File: config.mk
export PLATFORM = asap7
export DESIGN_NAME = wb_arbiter
export DESIGN_NICKNAME = d
export VERILOG_FILES = /design/src/rtl/wb_arbiter_pkg.sv /design/src/rtl/wb_chan_fifo.sv /design/src/rtl/wb_arbiter.sv
export SDC_FILE = /design/constraint.sdc
export NUM_CORES = 1
export LEC_CHECK = 0
export BUFFER_PORTS_ARGS = -buffer_cell BUFx2_ASAP7_75t_R
export CELL_PAD_IN_SITES_DETAIL_PLACEMENT = 1
export CELL_PAD_IN_SITES_GLOBAL_PLACEMENT = 2
export CORE_ASPECT_RATIO = 1.4
export CORE_MARGIN = 1
export CORE_UTILIZATION = 35
export CORNER = BC
export CTS_CLUSTER_DIAMETER = 50
export DETAILED_ROUTE_END_ITERATION = 10
export GPL_TIMING_DRIVEN = 0
export PLACE_DENSITY_LB_ADDON = 0.1
export SETUP_SLACK_MARGIN = 50.0
export SYNTH_ARGS = -nofsm -noshare
export SYNTH_HDL_FRONTEND = slang
export SYNTH_SLANG_ARGS = --single-unit
export TNS_END_PERCENT = 50
File: constraint.sdc
# times in ps, capacitances in fF
create_clock -name clk -period 210 [get_ports clk]
set_clock_uncertainty 10 [all_clocks]
set_input_delay 10.5 -clock clk [delete_from_list [all_inputs] [get_ports clk]]
set_output_delay 10.5 -clock clk [all_outputs]
set_load 2 [all_outputs]
File: src/rtl/wb_arbiter_pkg.sv
// Shared types and constants for the writeback collector.
// wb_entry_t is the default-width queue entry {wr_en, rd, data}.
package wb_arbiter_pkg;

  localparam int REG_WIDTH  = 5;
  localparam int DATA_WIDTH = 32;

  localparam int ARB_RR    = 0;
  localparam int ARB_FIXED = 1;

  typedef struct packed {
    logic                  wr_en;
    logic [REG_WIDTH-1:0]  rd;
    logic [DATA_WIDTH-1:0] data;
  } wb_entry_t;

endpackage

File: src/rtl/wb_chan_fifo.sv
// Per-channel result queue: power-of-two ring buffer whose head is readable
// combinationally so a request can be raised the cycle after an enqueue.
module wb_chan_fifo #(
  parameter int WIDTH = 38,
  parameter int DEPTH = 2
) (
  input  logic             clk,
  input  logic             rst,
  input  logic             push,
  input  logic             pop,
  input  logic [WIDTH-1:0] din,
  output logic             full,
  output logic             empty,
  output logic [WIDTH-1:0] head
);

  localparam int AW = $clog2(DEPTH);

  logic [WIDTH-1:0] mem_reg [DEPTH];
  logic [AW-1:0]    wr_ptr_reg;
  logic [AW-1:0]    rd_ptr_reg;
  logic [AW:0]      count_reg;
  logic             do_push;
  logic             do_pop;

  assign full    = (count_reg == (AW+1)'(DEPTH));
  assign empty   = (count_reg == '0);
  assign do_push = push && !full;
  assign do_pop  = pop && !empty;
  assign head    = mem_reg[rd_ptr_reg];

  always_ff @(posedge clk) begin
    if (do_push) mem_reg[wr_ptr_reg] <= din;
  end

  // Pointers wrap naturally because DEPTH is a power of two.
  always_ff @(posedge clk) begin
    if (!rst) begin
      wr_ptr_reg <= '0;
      rd_ptr_reg <= '0;
      count_reg  <= '0;
    end else begin
      if (do_push) wr_ptr_reg <= wr_ptr_reg + 1'b1;
      if (do_pop)  rd_ptr_reg <= rd_ptr_reg + 1'b1;
      case ({do_push, do_pop})
        2'b10:   count_reg <= count_reg + 1'b1;
        2'b01:   count_reg <= count_reg - 1'b1;
        default: count_reg <= count_reg;
      endcase
    end
  end

endmodule

File: src/rtl/wb_arbiter.sv
// Writeback collector: one queue per execution channel, a round-robin or
// fixed-priority arbiter, and a registered register-file write port.
module wb_arbiter #(
  parameter int NUM_CH     = 4,
  parameter int FIFO_DEPTH = 2,
  parameter int REG_WIDTH  = 5,
  parameter int DATA_WIDTH = 32,
  parameter int ARB_MODE   = 0
) (
  input  logic                         clk,
  input  logic                         rst,
  input  logic [NUM_CH-1:0]            ch_valid,
  output logic [NUM_CH-1:0]            ch_ready,
  input  logic [NUM_CH-1:0]            ch_wr_en,
  input  logic [NUM_CH*REG_WIDTH-1:0]  ch_rd,
  input  logic [NUM_CH*DATA_WIDTH-1:0] ch_data,
  output logic                         wb_wr_en,
  output logic [REG_WIDTH-1:0]         wb_rd,
  output logic [DATA_WIDTH-1:0]        wb_wr_data,
  output logic [NUM_CH-1:0]            wb_grant,
  output logic                         wb_idle
);
  import wb_arbiter_pkg::*;

  localparam int PW = $clog2(NUM_CH);
  localparam int EW = 1 + REG_WIDTH + DATA_WIDTH;

  typedef struct packed {
    logic                  wr_en;
    logic [REG_WIDTH-1:0]  rd;
    logic [DATA_WIDTH-1:0] data;
  } entry_t;

  entry_t              head [NUM_CH];
  logic [NUM_CH-1:0]   full;
  logic [NUM_CH-1:0]   empty;
  logic [NUM_CH-1:0]   push;
  logic [NUM_CH-1:0]   req;
  logic [NUM_CH-1:0]   grant;
  logic                found;
  logic [PW-1:0]       gidx;
  logic [PW:0]         cand;

  logic [PW-1:0]         ptr_reg;
  logic                  wb_wr_en_reg;
  logic [REG_WIDTH-1:0]  wb_rd_reg;
  logic [DATA_WIDTH-1:0] wb_wr_data_reg;
  logic [NUM_CH-1:0]     wb_grant_reg;
  logic                  wb_idle_reg;

  // Ready comes from registered occupancy only; a full queue never passes through.
  generate
    for (genvar gi = 0; gi < NUM_CH; gi++) begin : g_ch
      entry_t din;
      assign din.wr_en    = ch_wr_en[gi];
      assign din.rd       = ch_rd[gi*REG_WIDTH +: REG_WIDTH];
      assign din.data     = ch_data[gi*DATA_WIDTH +: DATA_WIDTH];
      assign ch_ready[gi] = rst && !full[gi];
      assign push[gi]     = ch_valid[gi] && ch_ready[gi];
      assign req[gi]      = !empty[gi];

      wb_chan_fifo #(
        .WIDTH (EW),
        .DEPTH (FIFO_DEPTH)
      ) u_fifo (
        .clk   (clk),
        .rst   (rst),
        .push  (push[gi]),
        .pop   (grant[gi]),
        .din   (din),
        .full  (full[gi]),
        .empty (empty[gi]),
        .head  (head[gi])
      );
    end
  endgenerate

  // Round-robin scans from the pointer with wrap; fixed priority scans from 0.
  always_comb begin
    grant = '0;
    gidx  = '0;
    found = 1'b0;
    cand  = '0;
    for (int k = 0; k < NUM_CH; k++) begin
      if (ARB_MODE == ARB_RR) begin
        cand = {1'b0, ptr_reg} + (PW+1)'(k);
        if (cand >= (PW+1)'(NUM_CH)) cand = cand - (PW+1)'(NUM_CH);
      end else begin
        cand = (PW+1)'(k);
      end
      if (!found && req[cand[PW-1:0]]) begin
        found = 1'b1;
        gidx  = cand[PW-1:0];
      end
    end
    if (found) grant[gidx] = 1'b1;
  end

  always_ff @(posedge clk) begin
    if (!rst) begin
      ptr_reg        <= '0;
      wb_wr_en_reg   <= 1'b0;
      wb_rd_reg      <= '0;
      wb_wr_data_reg <= '0;
      wb_grant_reg   <= '0;
      wb_idle_reg    <= 1'b1;
    end else begin
      wb_idle_reg <= (&empty) && !wb_wr_en_reg;
      if (found) begin
        // x0 destinations are consumed without a register-file write.
        wb_wr_en_reg   <= head[gidx].wr_en && (head[gidx].rd != '0);
        wb_rd_reg      <= head[gidx].rd;
        wb_wr_data_reg <= head[gidx].data;
        wb_grant_reg   <= grant;
        if (ARB_MODE == ARB_RR)
          ptr_reg <= (gidx == PW'(NUM_CH-1)) ? '0 : gidx + 1'b1;
      end else begin
        wb_wr_en_reg <= 1'b0;
        wb_grant_reg <= '0;
      end
    end
  end

  assign wb_wr_en   = wb_wr_en_reg;
  assign wb_rd      = wb_rd_reg;
  assign wb_wr_data = wb_wr_data_reg;
  assign wb_grant   = wb_grant_reg;
  assign wb_idle    = wb_idle_reg;

endmodule

==> run summary, run 1 <==
Commonest cells after routing, fill and taps aside = BUFx2 (1,119), AO21x1 (441), DFFHQNx1 (361)
Buffers from clock root to sink, at most = 3
Via count of the first global-routing pass = 19.1k
Leakage power = 0.222 µW
Area of the multi-input gates = 119 µm²
Crit path max-delay cell type = DFFHQNx2
M2 wire length = 3100 µm
Signed area change from the synthesized netlist to the final layout = 46.2%
Post-layout worst setup margin = -31.7 ps
Routability congestion estimate = 0.551
Int Power = 10,900 µW
Setup crit end kind = flip-flop
Final net count = 3,260
CP Data Required Time = 263 ps
RSZ-0062 raised after global routing = true
CTS tree = done
Hold-critical path depth = 7
Critical Path Max Stage Delay = 52 ps
Slew Limit Fails = 0
Switching component of the power = 5760 µW
FF/Latch Area = 108 µm²
DR WL M3 = 4360 µm
Number of cells on the worst reg-to-reg path = 9
Crit path top cell by count = BUFx6f
Detailed Route Iter0 Violations = 311
Final min period = 242 ps
All-layer global routing usage = 10.7%
Number of hold violations in the final report = 0
Core Area = 691 µm²
Placement row count = 115
Max Fanout on Critical Path = 7
TritonCTS Buffers = 20
Die extent in x = 24.3 µm
Clock latency of the later-clocked register in the worst-skew pair = 71 ps
Violated checks = negative setup slack
Drc violations = 0
Fraction of layout instances using a drive strength above 1 = 53.7%
Reg clk slew, reported paths = 18 ps
Period Utilization, post-route = 115%
Type of the worst setup path = reg2reg
Clock power share = 12.8%
Global-route wire length before repair = 10,800 µm
HPWL after detailed placement = 5230 µm
Number of flip-flops in the largest register = 304
Layout fillers = 5,057
Final routed wire length divided by cell count = 2.41 µm
Via/cell ratio = 6.43
Number of antenna repair diodes = 0
Die Y = 33.2 µm
# setup viols final = 158
Outcome = complete, but fails checks
Mapped cell area = 244 µm²
Number of logic stages on the critical path including buffering = 9
Total number of H-tree levels = 1
IO Port Bufs = 204
Global-route congestion overflow total = 0
Top layer in use = M5
FMAX = 4.14 GHz
#FFs+latches synth = 369
Type of the tightest min-delay check = in2reg
Residual antenna-violating net count after detailed routing = 0
Maximum capacitance violations = 0
Power Dens Cells = 46,800 nW/µm²
Number of sinks driven by the clock tree = 369
Share of total power in combinational logic = 52.7%
Total nets after synthesis = 2,101
CP Launch Type = flip-flop
DRT Wirelength = 8070 µm
Seq pwr share = 34.5%
1st-pass router iterations = 6
Count of cell types in the netlist = 29
Maximum number of pins on one net before global-route repair = 27
Seq/Total Area, Yosys = 44.1%
Clk Tree Root Cell = BUFx8
Leading cell type in the layout, fill and taps excluded = BUFx2
Fraction of power spent switching nets = 34.5%
Io pins = 205
Worst slew margin relative to its limit = 82.7%
Critical path arrival = 295 ps
Ys Warns = 1
IR drop worst, VDD = 12,900 µV
Starting density of the core = 35.3%
Avg Inst Size Synth = 0.126 µm²
Pre-CTS setup slack = -73.6 ps
Worst slew pin tran = 55.3 ps
CP delay by family, top = compound AO/OA/AOI/OAI gates
Die area = 808 µm²
Detailed-routed wire length on M4 = 427 µm
Gate count after technology mapping = 1,943
Overall via count from detail_route = 21.5k
Overall power = 16,700 µW
CP Cell Sequence = NAND2x2, AOI221x1, BUFx6f, OAI21x1, BUFx6f, BUFx6f, AO221x1, AO22x2, OA31x2
Crit path buf inv count = 3
final cells by class:
class	instances	share of cell area, %
flip-flops and latches	369	30.2
clock buffers	30	2.36
plain buffers	147	5.01
inverters	210	2.60
repair buffers	1135	24.4
multi-input cells	1219	33.4
well taps	230	1.88
clock inverters	6	0.147
stage by stage:
step | instance area (µm²) | hold WS, ps | setup TNS, ps | std cells | util (%)
2_1_floorplan | 249 | 3.46 | -1240 | 1943 | -
3_3_place_gp | 271 | 16.2 | -4677 | 2377 | 39.2
3_5_place_dp | 271 | 16.3 | -4792 | 2377 | 39.2
4_1_cts | 320 | -61.0 | -1724 | 2932 | 46.4
5_1_grt | 357 | -2.26 | -3150 | 3346 | 51.6
6_report | 357 | 2.28 | -2047 | 3346 | 51.6
synthesized netlist by cell type, drive strengths merged:
master,number,area share (%)
OR3,5,0.18
NAND2,53,1.9
AO22,2,0.11
OA211,52,2.5
OA31,1,0.090
AOI211,3,0.22
DFFHQN,369,44
AOI221,2,0.17
NOR2,379,14
XNOR2,12,0.79
AND4,8,0.33
INV,210,3.8
AOI21,1,0.048
AND2,65,2.4
OA21,130,5.4
AND3,14,0.51
AO222,32,2.3
AO21,441,16
BUF,147,4.5
OAI21,2,0.096
NOR3,1,0.066
OR2,2,0.072
AO211,7,0.67
AO221,5,0.30
tightest hold or removal path: stages:
cell and delay, ps:
BUFx2 11, BUFx2 12, BUFx2 12, BUFx2 12, BUFx2 12, BUFx2 13
AO21x1 14
metal layers:
metal | up-vias | GRT usage, %
M1 | 8693 | -
M2 | 11945 | 23.9
M3 | 737 | 24.0
M4 | 144 | 1.63
M5 | 0 | 1.84
M6 | 0 | 0
M7 | - | 0
cells by family (layout without fill, tap and decap cells):
logic type	count (synthesis)	after routing	synth area share (%)
AOI/OAI and AO/OA	678	678	27.7
and+or+nand+nor	527	529	19.1
DFF	369	369	44.1
buffers and inverters	357	1528	8.30
xor gates and xnor gates	12	12	0.789
timing repair:
action / CTS / global route
pin swaps: 24 / 40
resized for setup: 86 / 120
cloned: 6 / 20
hold endpoints to repair: 322 / 206
endpoints found under the setup margin: 395 / 404
hold buffers: 490 / 368
setup buffers: 23 / 26
path summary, 6_finish.rpt:
check / startpoint / to / slack (ps)
max: g_ch[0].u_fifo.count_reg[0]$_SDFFE_PN0P_ / wb_wr_en$_SDFF_PN0_ / -32
min: ch_data[55] / g_ch[1].u_fifo.mem_reg[0][23]$_DFFE_PP_ / 2
max reg2reg: g_ch[0].u_fifo.count_reg[0]$_SDFFE_PN0P_ / wb_wr_en$_SDFF_PN0_ / -32
min reg2reg: wb_wr_en$_SDFF_PN0_ / wb_idle$_SDFF_PN1_ / 30
power groups by stage:
stage | sequential [µW] | combinational (µW) | clock, µW
finish | 5760 | 8800 | 2140
detailed placement | 5840 | 7750 | 0
global placement | 5830 | 7720 | 0
global route | 5820 | 9190 | 2240
CTS | 5750 | 8390 | 2170
floorplan | 5770 | 6580 | 0
No activity file was read; power rests on OpenSTA's default activity.
==> inputs of run 2 (changes only) <==
- SYNTH_HIERARCHICAL: unset -> 1
- SYNTH_MINIMUM_KEEP_SIZE: unset -> 0
- TNS_END_PERCENT: 50 -> 30
==> run summary, run 2 <==
Clock latency of the later-clocked register in the worst-skew pair = 72 ps
Via/cell ratio = 6.44
DR WL M3 = 4900 µm
Reg2Reg Capture Point = wb_wr_data[0]$_SDFFE_PN0P_
Outcome = complete, but fails checks
Type of the tightest min-delay check = in2reg
Global-route wire length before repair = 11,600 µm
Commonest cells after routing, fill and taps aside = BUFx2 (1,070), DFFHQNx1 (364), AO21x1 (244)
Global-route congestion overflow total = 0
Type of the worst setup path = reg2reg
Proportion of synthesized flip-flops having asynchronous set or reset = 0%
Critical Path Max Stage Delay = 44 ps
Max Fanout on Critical Path = 6
Predominant post-synthesis flop cell = DFFHQNx1
Launching point of the worst reg2reg path = g_ch[0].u_fifo/count_reg[0]$_SDFFE_PN0P_
Hold Crit Start = rst
Switching component of the power = 3870 µW
Period Utilization, post-route = 131%
Ys Warns = 36
Seq pwr share = 39.5%
Signed area change from the synthesized netlist to the final layout = 47.1%
Post-layout worst setup margin = -64.4 ps
Starting density of the core = 35.4%
Io pins = 205
Avg Inst Size Synth = 0.127 µm²
IR drop worst, VDD = 9410 µV
Crit path max-delay cell type = DFFHQNx2
Number of cells on the worst reg-to-reg path = 12
Worst slew margin relative to its limit = 73.4%
Pre-CTS setup slack = -108 ps
Die extent in x = 24.6 µm
Leading cell type in the layout, fill and taps excluded = BUFx2
CP Data Required Time = 267 ps
Final net count = 3,312
# setup viols final = 365
TritonCTS Buffers = 20
Violated checks = negative setup slack
Largest cells by area after synthesis = DFFHQNx1 (43%), NOR2x1 (11%), AO21x1 (8.8%), OA21x2 (7.0%), NAND2x1 (6.1%)
Total number of H-tree levels = 1
Top-area cell type share of the netlist area = 43.0%
CP Launch Type = flip-flop
Reg clk slew, reported paths = 17 ps
Detailed Route Iter0 Violations = 271
Seq/Total Area, Yosys = 43.0%
Commonest cells post-synth = DFFHQNx1 (369), NOR2x1 (305), AO21x1 (251)
Crit path buf inv count = 4
CP delay by family, top = compound AO/OA/AOI/OAI gates
Cell total after placement = 2,406
Number of hold violations in the final report = 0
1st-pass router iterations = 4
Most used standard cell by instance count after synthesis = DFFHQNx1
Residual antenna-violating net count after detailed routing = 0
Overall power = 12,100 µW
CTS tree = done
Overall via count from detail_route = 21.9k
Critical path arrival = 331 ps
#FFs+latches synth = 369
RSZ-0062 raised after global routing = true
Share of total power in combinational logic = 43.6%
Core Area = 705 µm²
Top cell type by total area after synthesis = DFFHQNx1
Hold-critical path depth = 4
Power Dens Cells = 32,800 nW/µm²
Number of antenna repair diodes = 0
Maximum capacitance violations = 0
Via count of the first global-routing pass = 19.9k
Die area = 827 µm²
Number of flip-flops in the largest register = 304
Utilization of the core after routing = 52.1%
Detailed-routed wire length on M4 = 503 µm
FMAX = 3.64 GHz
Die Y = 33.6 µm
Slew Limit Fails = 0
WHS Endpoint = wb_wr_data[26]$_SDFFE_PN0P_
IO Port Bufs = 204
Count of cell types in the netlist = 29
Drc violations = 0
Fraction of power spent switching nets = 32.0%
Routability congestion estimate = 0.612
HPWL after detailed placement = 5600 µm
All-layer global routing usage = 11.5%
Setup crit end kind = flip-flop
Mapped cell area = 250 µm²
DRT Wirelength = 8660 µm
Final routed wire length divided by cell count = 2.55 µm
Worst slew pin tran = 85.2 ps
Buffers from clock root to sink, at most = 3
Gate count after technology mapping = 1,970
Clock power share = 16.9%
Register-to-Register Setup Slack = -64 ps
Placement row count = 116
Leakage power = 0.243 µW
Fin cells = 3,398
Top layer in use = M5
Final min period = 274 ps
Int Power = 8210 µW
M2 wire length = 3050 µm
Total nets after synthesis = 2,128
CP Cell Sequence = AND2x4, BUFx6f, NAND2x1, OA211x2, AOI221x1, BUFx3, BUFx6f, BUFx3, AND2x2, AO21x1, AO222x2, OA211x2
Number of sinks driven by the clock tree = 369
Clk Tree Root Cell = BUFx8
Maximum number of pins on one net before global-route repair = 29
Fraction of layout instances using a drive strength above 1 = 59.3%
==> run 2: cell types whose count changed in the layout (fill, tap and decap cells not counted), moves of 14 or more <==
| cell | delta |
|---|---|
| OR2x2 | +14 |
| AND3x1 | +19 |
| NAND2x1 | +123 |
| AO21x1 | -197 |
| OA21x2 | +42 |
| BUFx12f | +25 |
| BUFx6f | +15 |
| NOR2x2 | +32 |
| BUFx3 | +38 |
| NOR2x1 | -106 |
| AO21x2 | +87 |
| BUFx2 | -49 |
==> run 2: worst max path at each step <==
stage,start,end,slack [ps],cells past startpoint
2_1_floorplan,g_ch[0].u_fifo/count_reg[0]$_SDFFE_PN0P_,flip-flop,-76,12
3_3_place_gp,g_ch[0].u_fifo/count_reg[0]$_SDFFE_PN0P_,flip-flop,-110,12
3_5_place_dp,g_ch[0].u_fifo/count_reg[0]$_SDFFE_PN0P_,g_ch[3].u_fifo/rd_ptr_reg$_SDFFE_PN0P_,-108,12
4_1_cts,g_ch[0].u_fifo/count_reg[0]$_SDFFE_PN0P_,g_ch[3].u_fifo/rd_ptr_reg$_SDFFE_PN0P_,-63,13
5_1_grt,g_ch[0].u_fifo/count_reg[1]$_SDFFE_PN0P_,g_ch[3].u_fifo/rd_ptr_reg$_SDFFE_PN0P_,-72,13
6_report,g_ch[0].u_fifo/count_reg[0]$_SDFFE_PN0P_,wb_wr_data[0]$_SDFFE_PN0P_,-64,12
==> run 2: metal layers <==
layer / vias up / global-route usage, %
M1: 8745 / -
M2: 12100 / 22.7
M3: 878 / 27.9
M4: 149 / 2.48
M5: 0 / 1.74
M6: 0 / 0
M7: - / 0
==> run 2: cells by family after synthesis <==
logic type,after synthesis,synth area share (%)
AND/OR/NAND/NOR,626,22.0
AO/OA/AOI/OAI,605,24.5
buffers and inverters,366,10.2
flip-flops,369,43.0
XOR/XNOR,4,0.257
==> run 2: layout make-up <==
cell class | instances | area (µm²)
fillers | 5118 | 338
multi-input cells | 1235 | 122
flip-flops and latches | 369 | 108
repair buffers | 1162 | 92.3
plain buffers | 140 | 20.1
inverters | 226 | 10.5
clock buffers | 33 | 8.19
well taps | 232 | 6.77
clock inverters | 1 | 0.0729
==> run 2: timing repair <==
action / CTS / global route
hold endpoints to repair: 327 / 174
cloned: 21 / 2
pin swaps: 14 / 40
endpoints found under the setup margin: 399 / 405
setup buffers: 70 / 14
hold buffers: 509 / 342
resized for setup: 151 / 133
==> run 2: worst register-to-register path, stage by stage, from the launching register on <==
cell and delay [ps]:
DFFHQNx2 44, AND2x4 19, BUFx6f 14, NAND2x1 7, OA211x2 22, AOI221x1 13, BUFx3 24, BUFx6f 18
BUFx3 14, AND2x2 15, AO21x1 19, AO222x2 31, OA211x2 22
==> run 2: stage by stage <==
step	instance area, µm²	setup TNS [ps]	hold slack, ps
after floorplan	255	-4261	0.733
after detailed placement	276	-15161	17.3
after global routing	368	-8898	-0.184
after global placement	276	-15166	17.1
final	368	-6794	1.78
after CTS	337	-5108	-58.7
==> run 2: power groups by stage <==
stage | clock network (µW) | registers [µW] | logic [µW]
floorplan | 0 | 4770 | 3530
finish | 2040 | 4770 | 5260
CTS | 2060 | 4750 | 4920
global route | 2130 | 4820 | 5460
global placement | 0 | 4820 | 4330
detailed placement | 0 | 4830 | 4350
==> inputs of run 3 (changes only) <==
- CORE_UTILIZATION: 35 -> 25
- TNS_END_PERCENT: 30 -> unset
==> run summary, run 3 (synthesis gave the netlist of run 2 again) <==
Via/cell ratio = 6.09
Overall via count from detail_route = 22.0k
Die extent in x = 28.7 µm
Residual antenna-violating net count after detailed routing = 0
Crit path buf inv count = 3
IO Port Bufs = 204
# setup viols final = 371
IR drop worst, VDD = 9210 µV
Maximum capacitance violations = 0
Signed area change from the synthesized netlist to the final layout = 60.6%
HPWL after detailed placement = 6400 µm
Detailed Route Iter0 Violations = 235
Share of total power in combinational logic = 44.9%
CTS tree = done
Clk Tree Root Cell = BUFx8
Violated checks = negative setup slack
Number of logic stages on the critical path including buffering = 11
Critical path arrival = 336 ps
Final routed wire length divided by cell count = 2.59 µm
Clock power share = 16.4%
Pre-CTS setup slack = -111 ps
Placement row count = 138
Slew Limit Fails = 0
1st-pass router iterations = 5
Max Fanout on Critical Path = 6
Crit path max-delay cell type = DFFHQNx2
Global-route congestion overflow total = 0
M2 wire length = 3650 µm
DR WL M3 = 5190 µm
Launching point of the worst reg2reg path = g_ch[0].u_fifo/count_reg[0]$_SDFFE_PN0P_
Switching component of the power = 4050 µW
Final min period = 280 ps
Leading cell type in the layout, fill and taps excluded = BUFx2
Core Area = 994 µm²
Clock latency of the later-clocked register in the worst-skew pair = 72 ps
Post-layout worst setup margin = -69.8 ps
Maximum number of pins on one net before global-route repair = 29
Fraction of layout instances using a drive strength above 1 = 64.3%
Worst slew margin relative to its limit = 77.6%
Die area = 1130 µm²
Final net count = 3,418
Number of sinks driven by the clock tree = 369
Critical Path Max Stage Delay = 44 ps
Hold-critical path depth = 4
CP Cell Sequence = AND2x4, BUFx6f, NAND2x1, OA211x2, AO221x2, BUFx6f, BUFx6f, AND3x1, OR4x1, OR5x1, AND5x1
Setup crit end kind = flip-flop
DRT Wirelength = 9370 µm
Io pins = 205
Drc violations = 0
Power Dens Cells = 31,300 nW/µm²
Final TNS setup = -8848 ps
Seq pwr share = 38.7%
Starting density of the core = 25.1%
Overall power = 12,600 µW
WHS Endpoint = wb_idle$_SDFF_PN1_
Total number of H-tree levels = 1
Die Y = 39.4 µm
Number of cells on the worst reg-to-reg path = 11
Register-to-Register Setup Slack = -70 ps
Int Power = 8500 µW
Type of the worst setup path = reg2reg
All-layer global routing usage = 9.33%
Type of the tightest min-delay check = in2reg
RSZ-0062 raised after global routing = true
Leakage power = 0.278 µW
Commonest cells after routing, fill and taps aside = BUFx2 (1,086), DFFHQNx1 (364), AO21x1 (248)
Via count of the first global-routing pass = 20.3k
Reg2Reg Capture Point = wb_wr_en$_SDFF_PN0_
Period Utilization, post-route = 133%
Crit path top cell by count = BUFx6f
Buffers from clock root to sink, at most = 3
Fraction of power spent switching nets = 32.3%
Global-route wire length before repair = 12,800 µm
CP delay by family, top = simple AND/OR/NAND/NOR gates
Number of antenna repair diodes = 0
Routability congestion estimate = 0.558
Number of flip-flops in the largest register = 304
Detailed-routed wire length on M4 = 327 µm
FMAX = 3.57 GHz
Number of hold violations in the final report = 0
TritonCTS Buffers = 21
CP Launch Type = flip-flop
Worst slew pin tran = 71.6 ps
Reg clk slew, reported paths = 15 ps
Outcome = complete, but fails checks
Hold Crit Start = rst
CP Data Required Time = 266 ps
## run 3: cell types whose count changed in the layout (fill, tap and decap cells not counted), moves of 11 or more
cell,delta
NOR2x1,-121
NOR2x2,+121
BUFx2,+16
BUFx12f,+80
INVx2,+11
BUFx3,+12
## run 3: cell type report
| cell class | count | area [µm²] |
|---|---|---|
| repair buffers | 1267 | 111 |
| fillers | 6248 | 592 |
| flip-flops and latches | 369 | 108 |
| plain buffers | 140 | 24.0 |
| clock buffers | 33 | 8.11 |
| well taps | 346 | 10.1 |
| inverters | 226 | 10.5 |
| clock inverters | 3 | 0.219 |
| multi-input cells | 1235 | 129 |
## run 3: worst max path at each step
stage | to | slack (ps) | startpoint
2_1_floorplan | flip-flop | -76 | g_ch[0].u_fifo/count_reg[0]$_SDFFE_PN0P_
3_3_place_gp | flip-flop | -110 | g_ch[0].u_fifo/count_reg[0]$_SDFFE_PN0P_
3_5_place_dp | flip-flop | -111 | g_ch[0].u_fifo/count_reg[0]$_SDFFE_PN0P_
4_1_cts | flip-flop | -70 | g_ch[0].u_fifo/count_reg[0]$_SDFFE_PN0P_
5_1_grt | g_ch[3].u_fifo/rd_ptr_reg$_SDFFE_PN0P_ | -71 | g_ch[0].u_fifo/count_reg[0]$_SDFFE_PN0P_
6_report | wb_wr_en$_SDFF_PN0_ | -70 | g_ch[0].u_fifo/count_reg[0]$_SDFFE_PN0P_
## run 3: power groups by stage
stage	Clock [µW]	Sequential, µW	Combinational, µW
6_report	2060	4850	5640
5_1_grt	2170	4900	5880
4_1_cts	2100	4840	5260
3_5_place_dp	0	4920	4530
3_3_place_gp	0	4910	4510
2_1_floorplan	0	4840	3670
## run 3: through the flow
stage,std cells,area (µm²),util (%),hold WS (ps)
final,3619,402,40.4,3.27
after global routing,3619,402,40.4,-0.555
after CTS,3246,369,37.1,-61.4
after floorplan,1970,265,-,0.733
after detailed placement,2520,290,29.2,16.2
after global placement,2520,290,29.2,16.0
## run 3: tightest hold or removal path, stage by stage
cell and delay (ps):
BUFx2 11, BUFx2 21, BUFx2 34, OAI21x1 11
## run 3: routing by layer
layer	part of all wire (%)	global-route usage, %
M2	39	20.0
M3	55	22.0
M4	3.5	1.11
M5	2.2	1.53
M6	0	0
M7	0	0
## run 3: what timing repair did
item,in CTS,in global routing
gates resized for setup,341,126
gates cloned,52,5
endpoints found under the hold margin,327,175
setup buffers,96,36
setup endpoints to repair,413,414
pin swaps,165,32
hold buffers,542,332
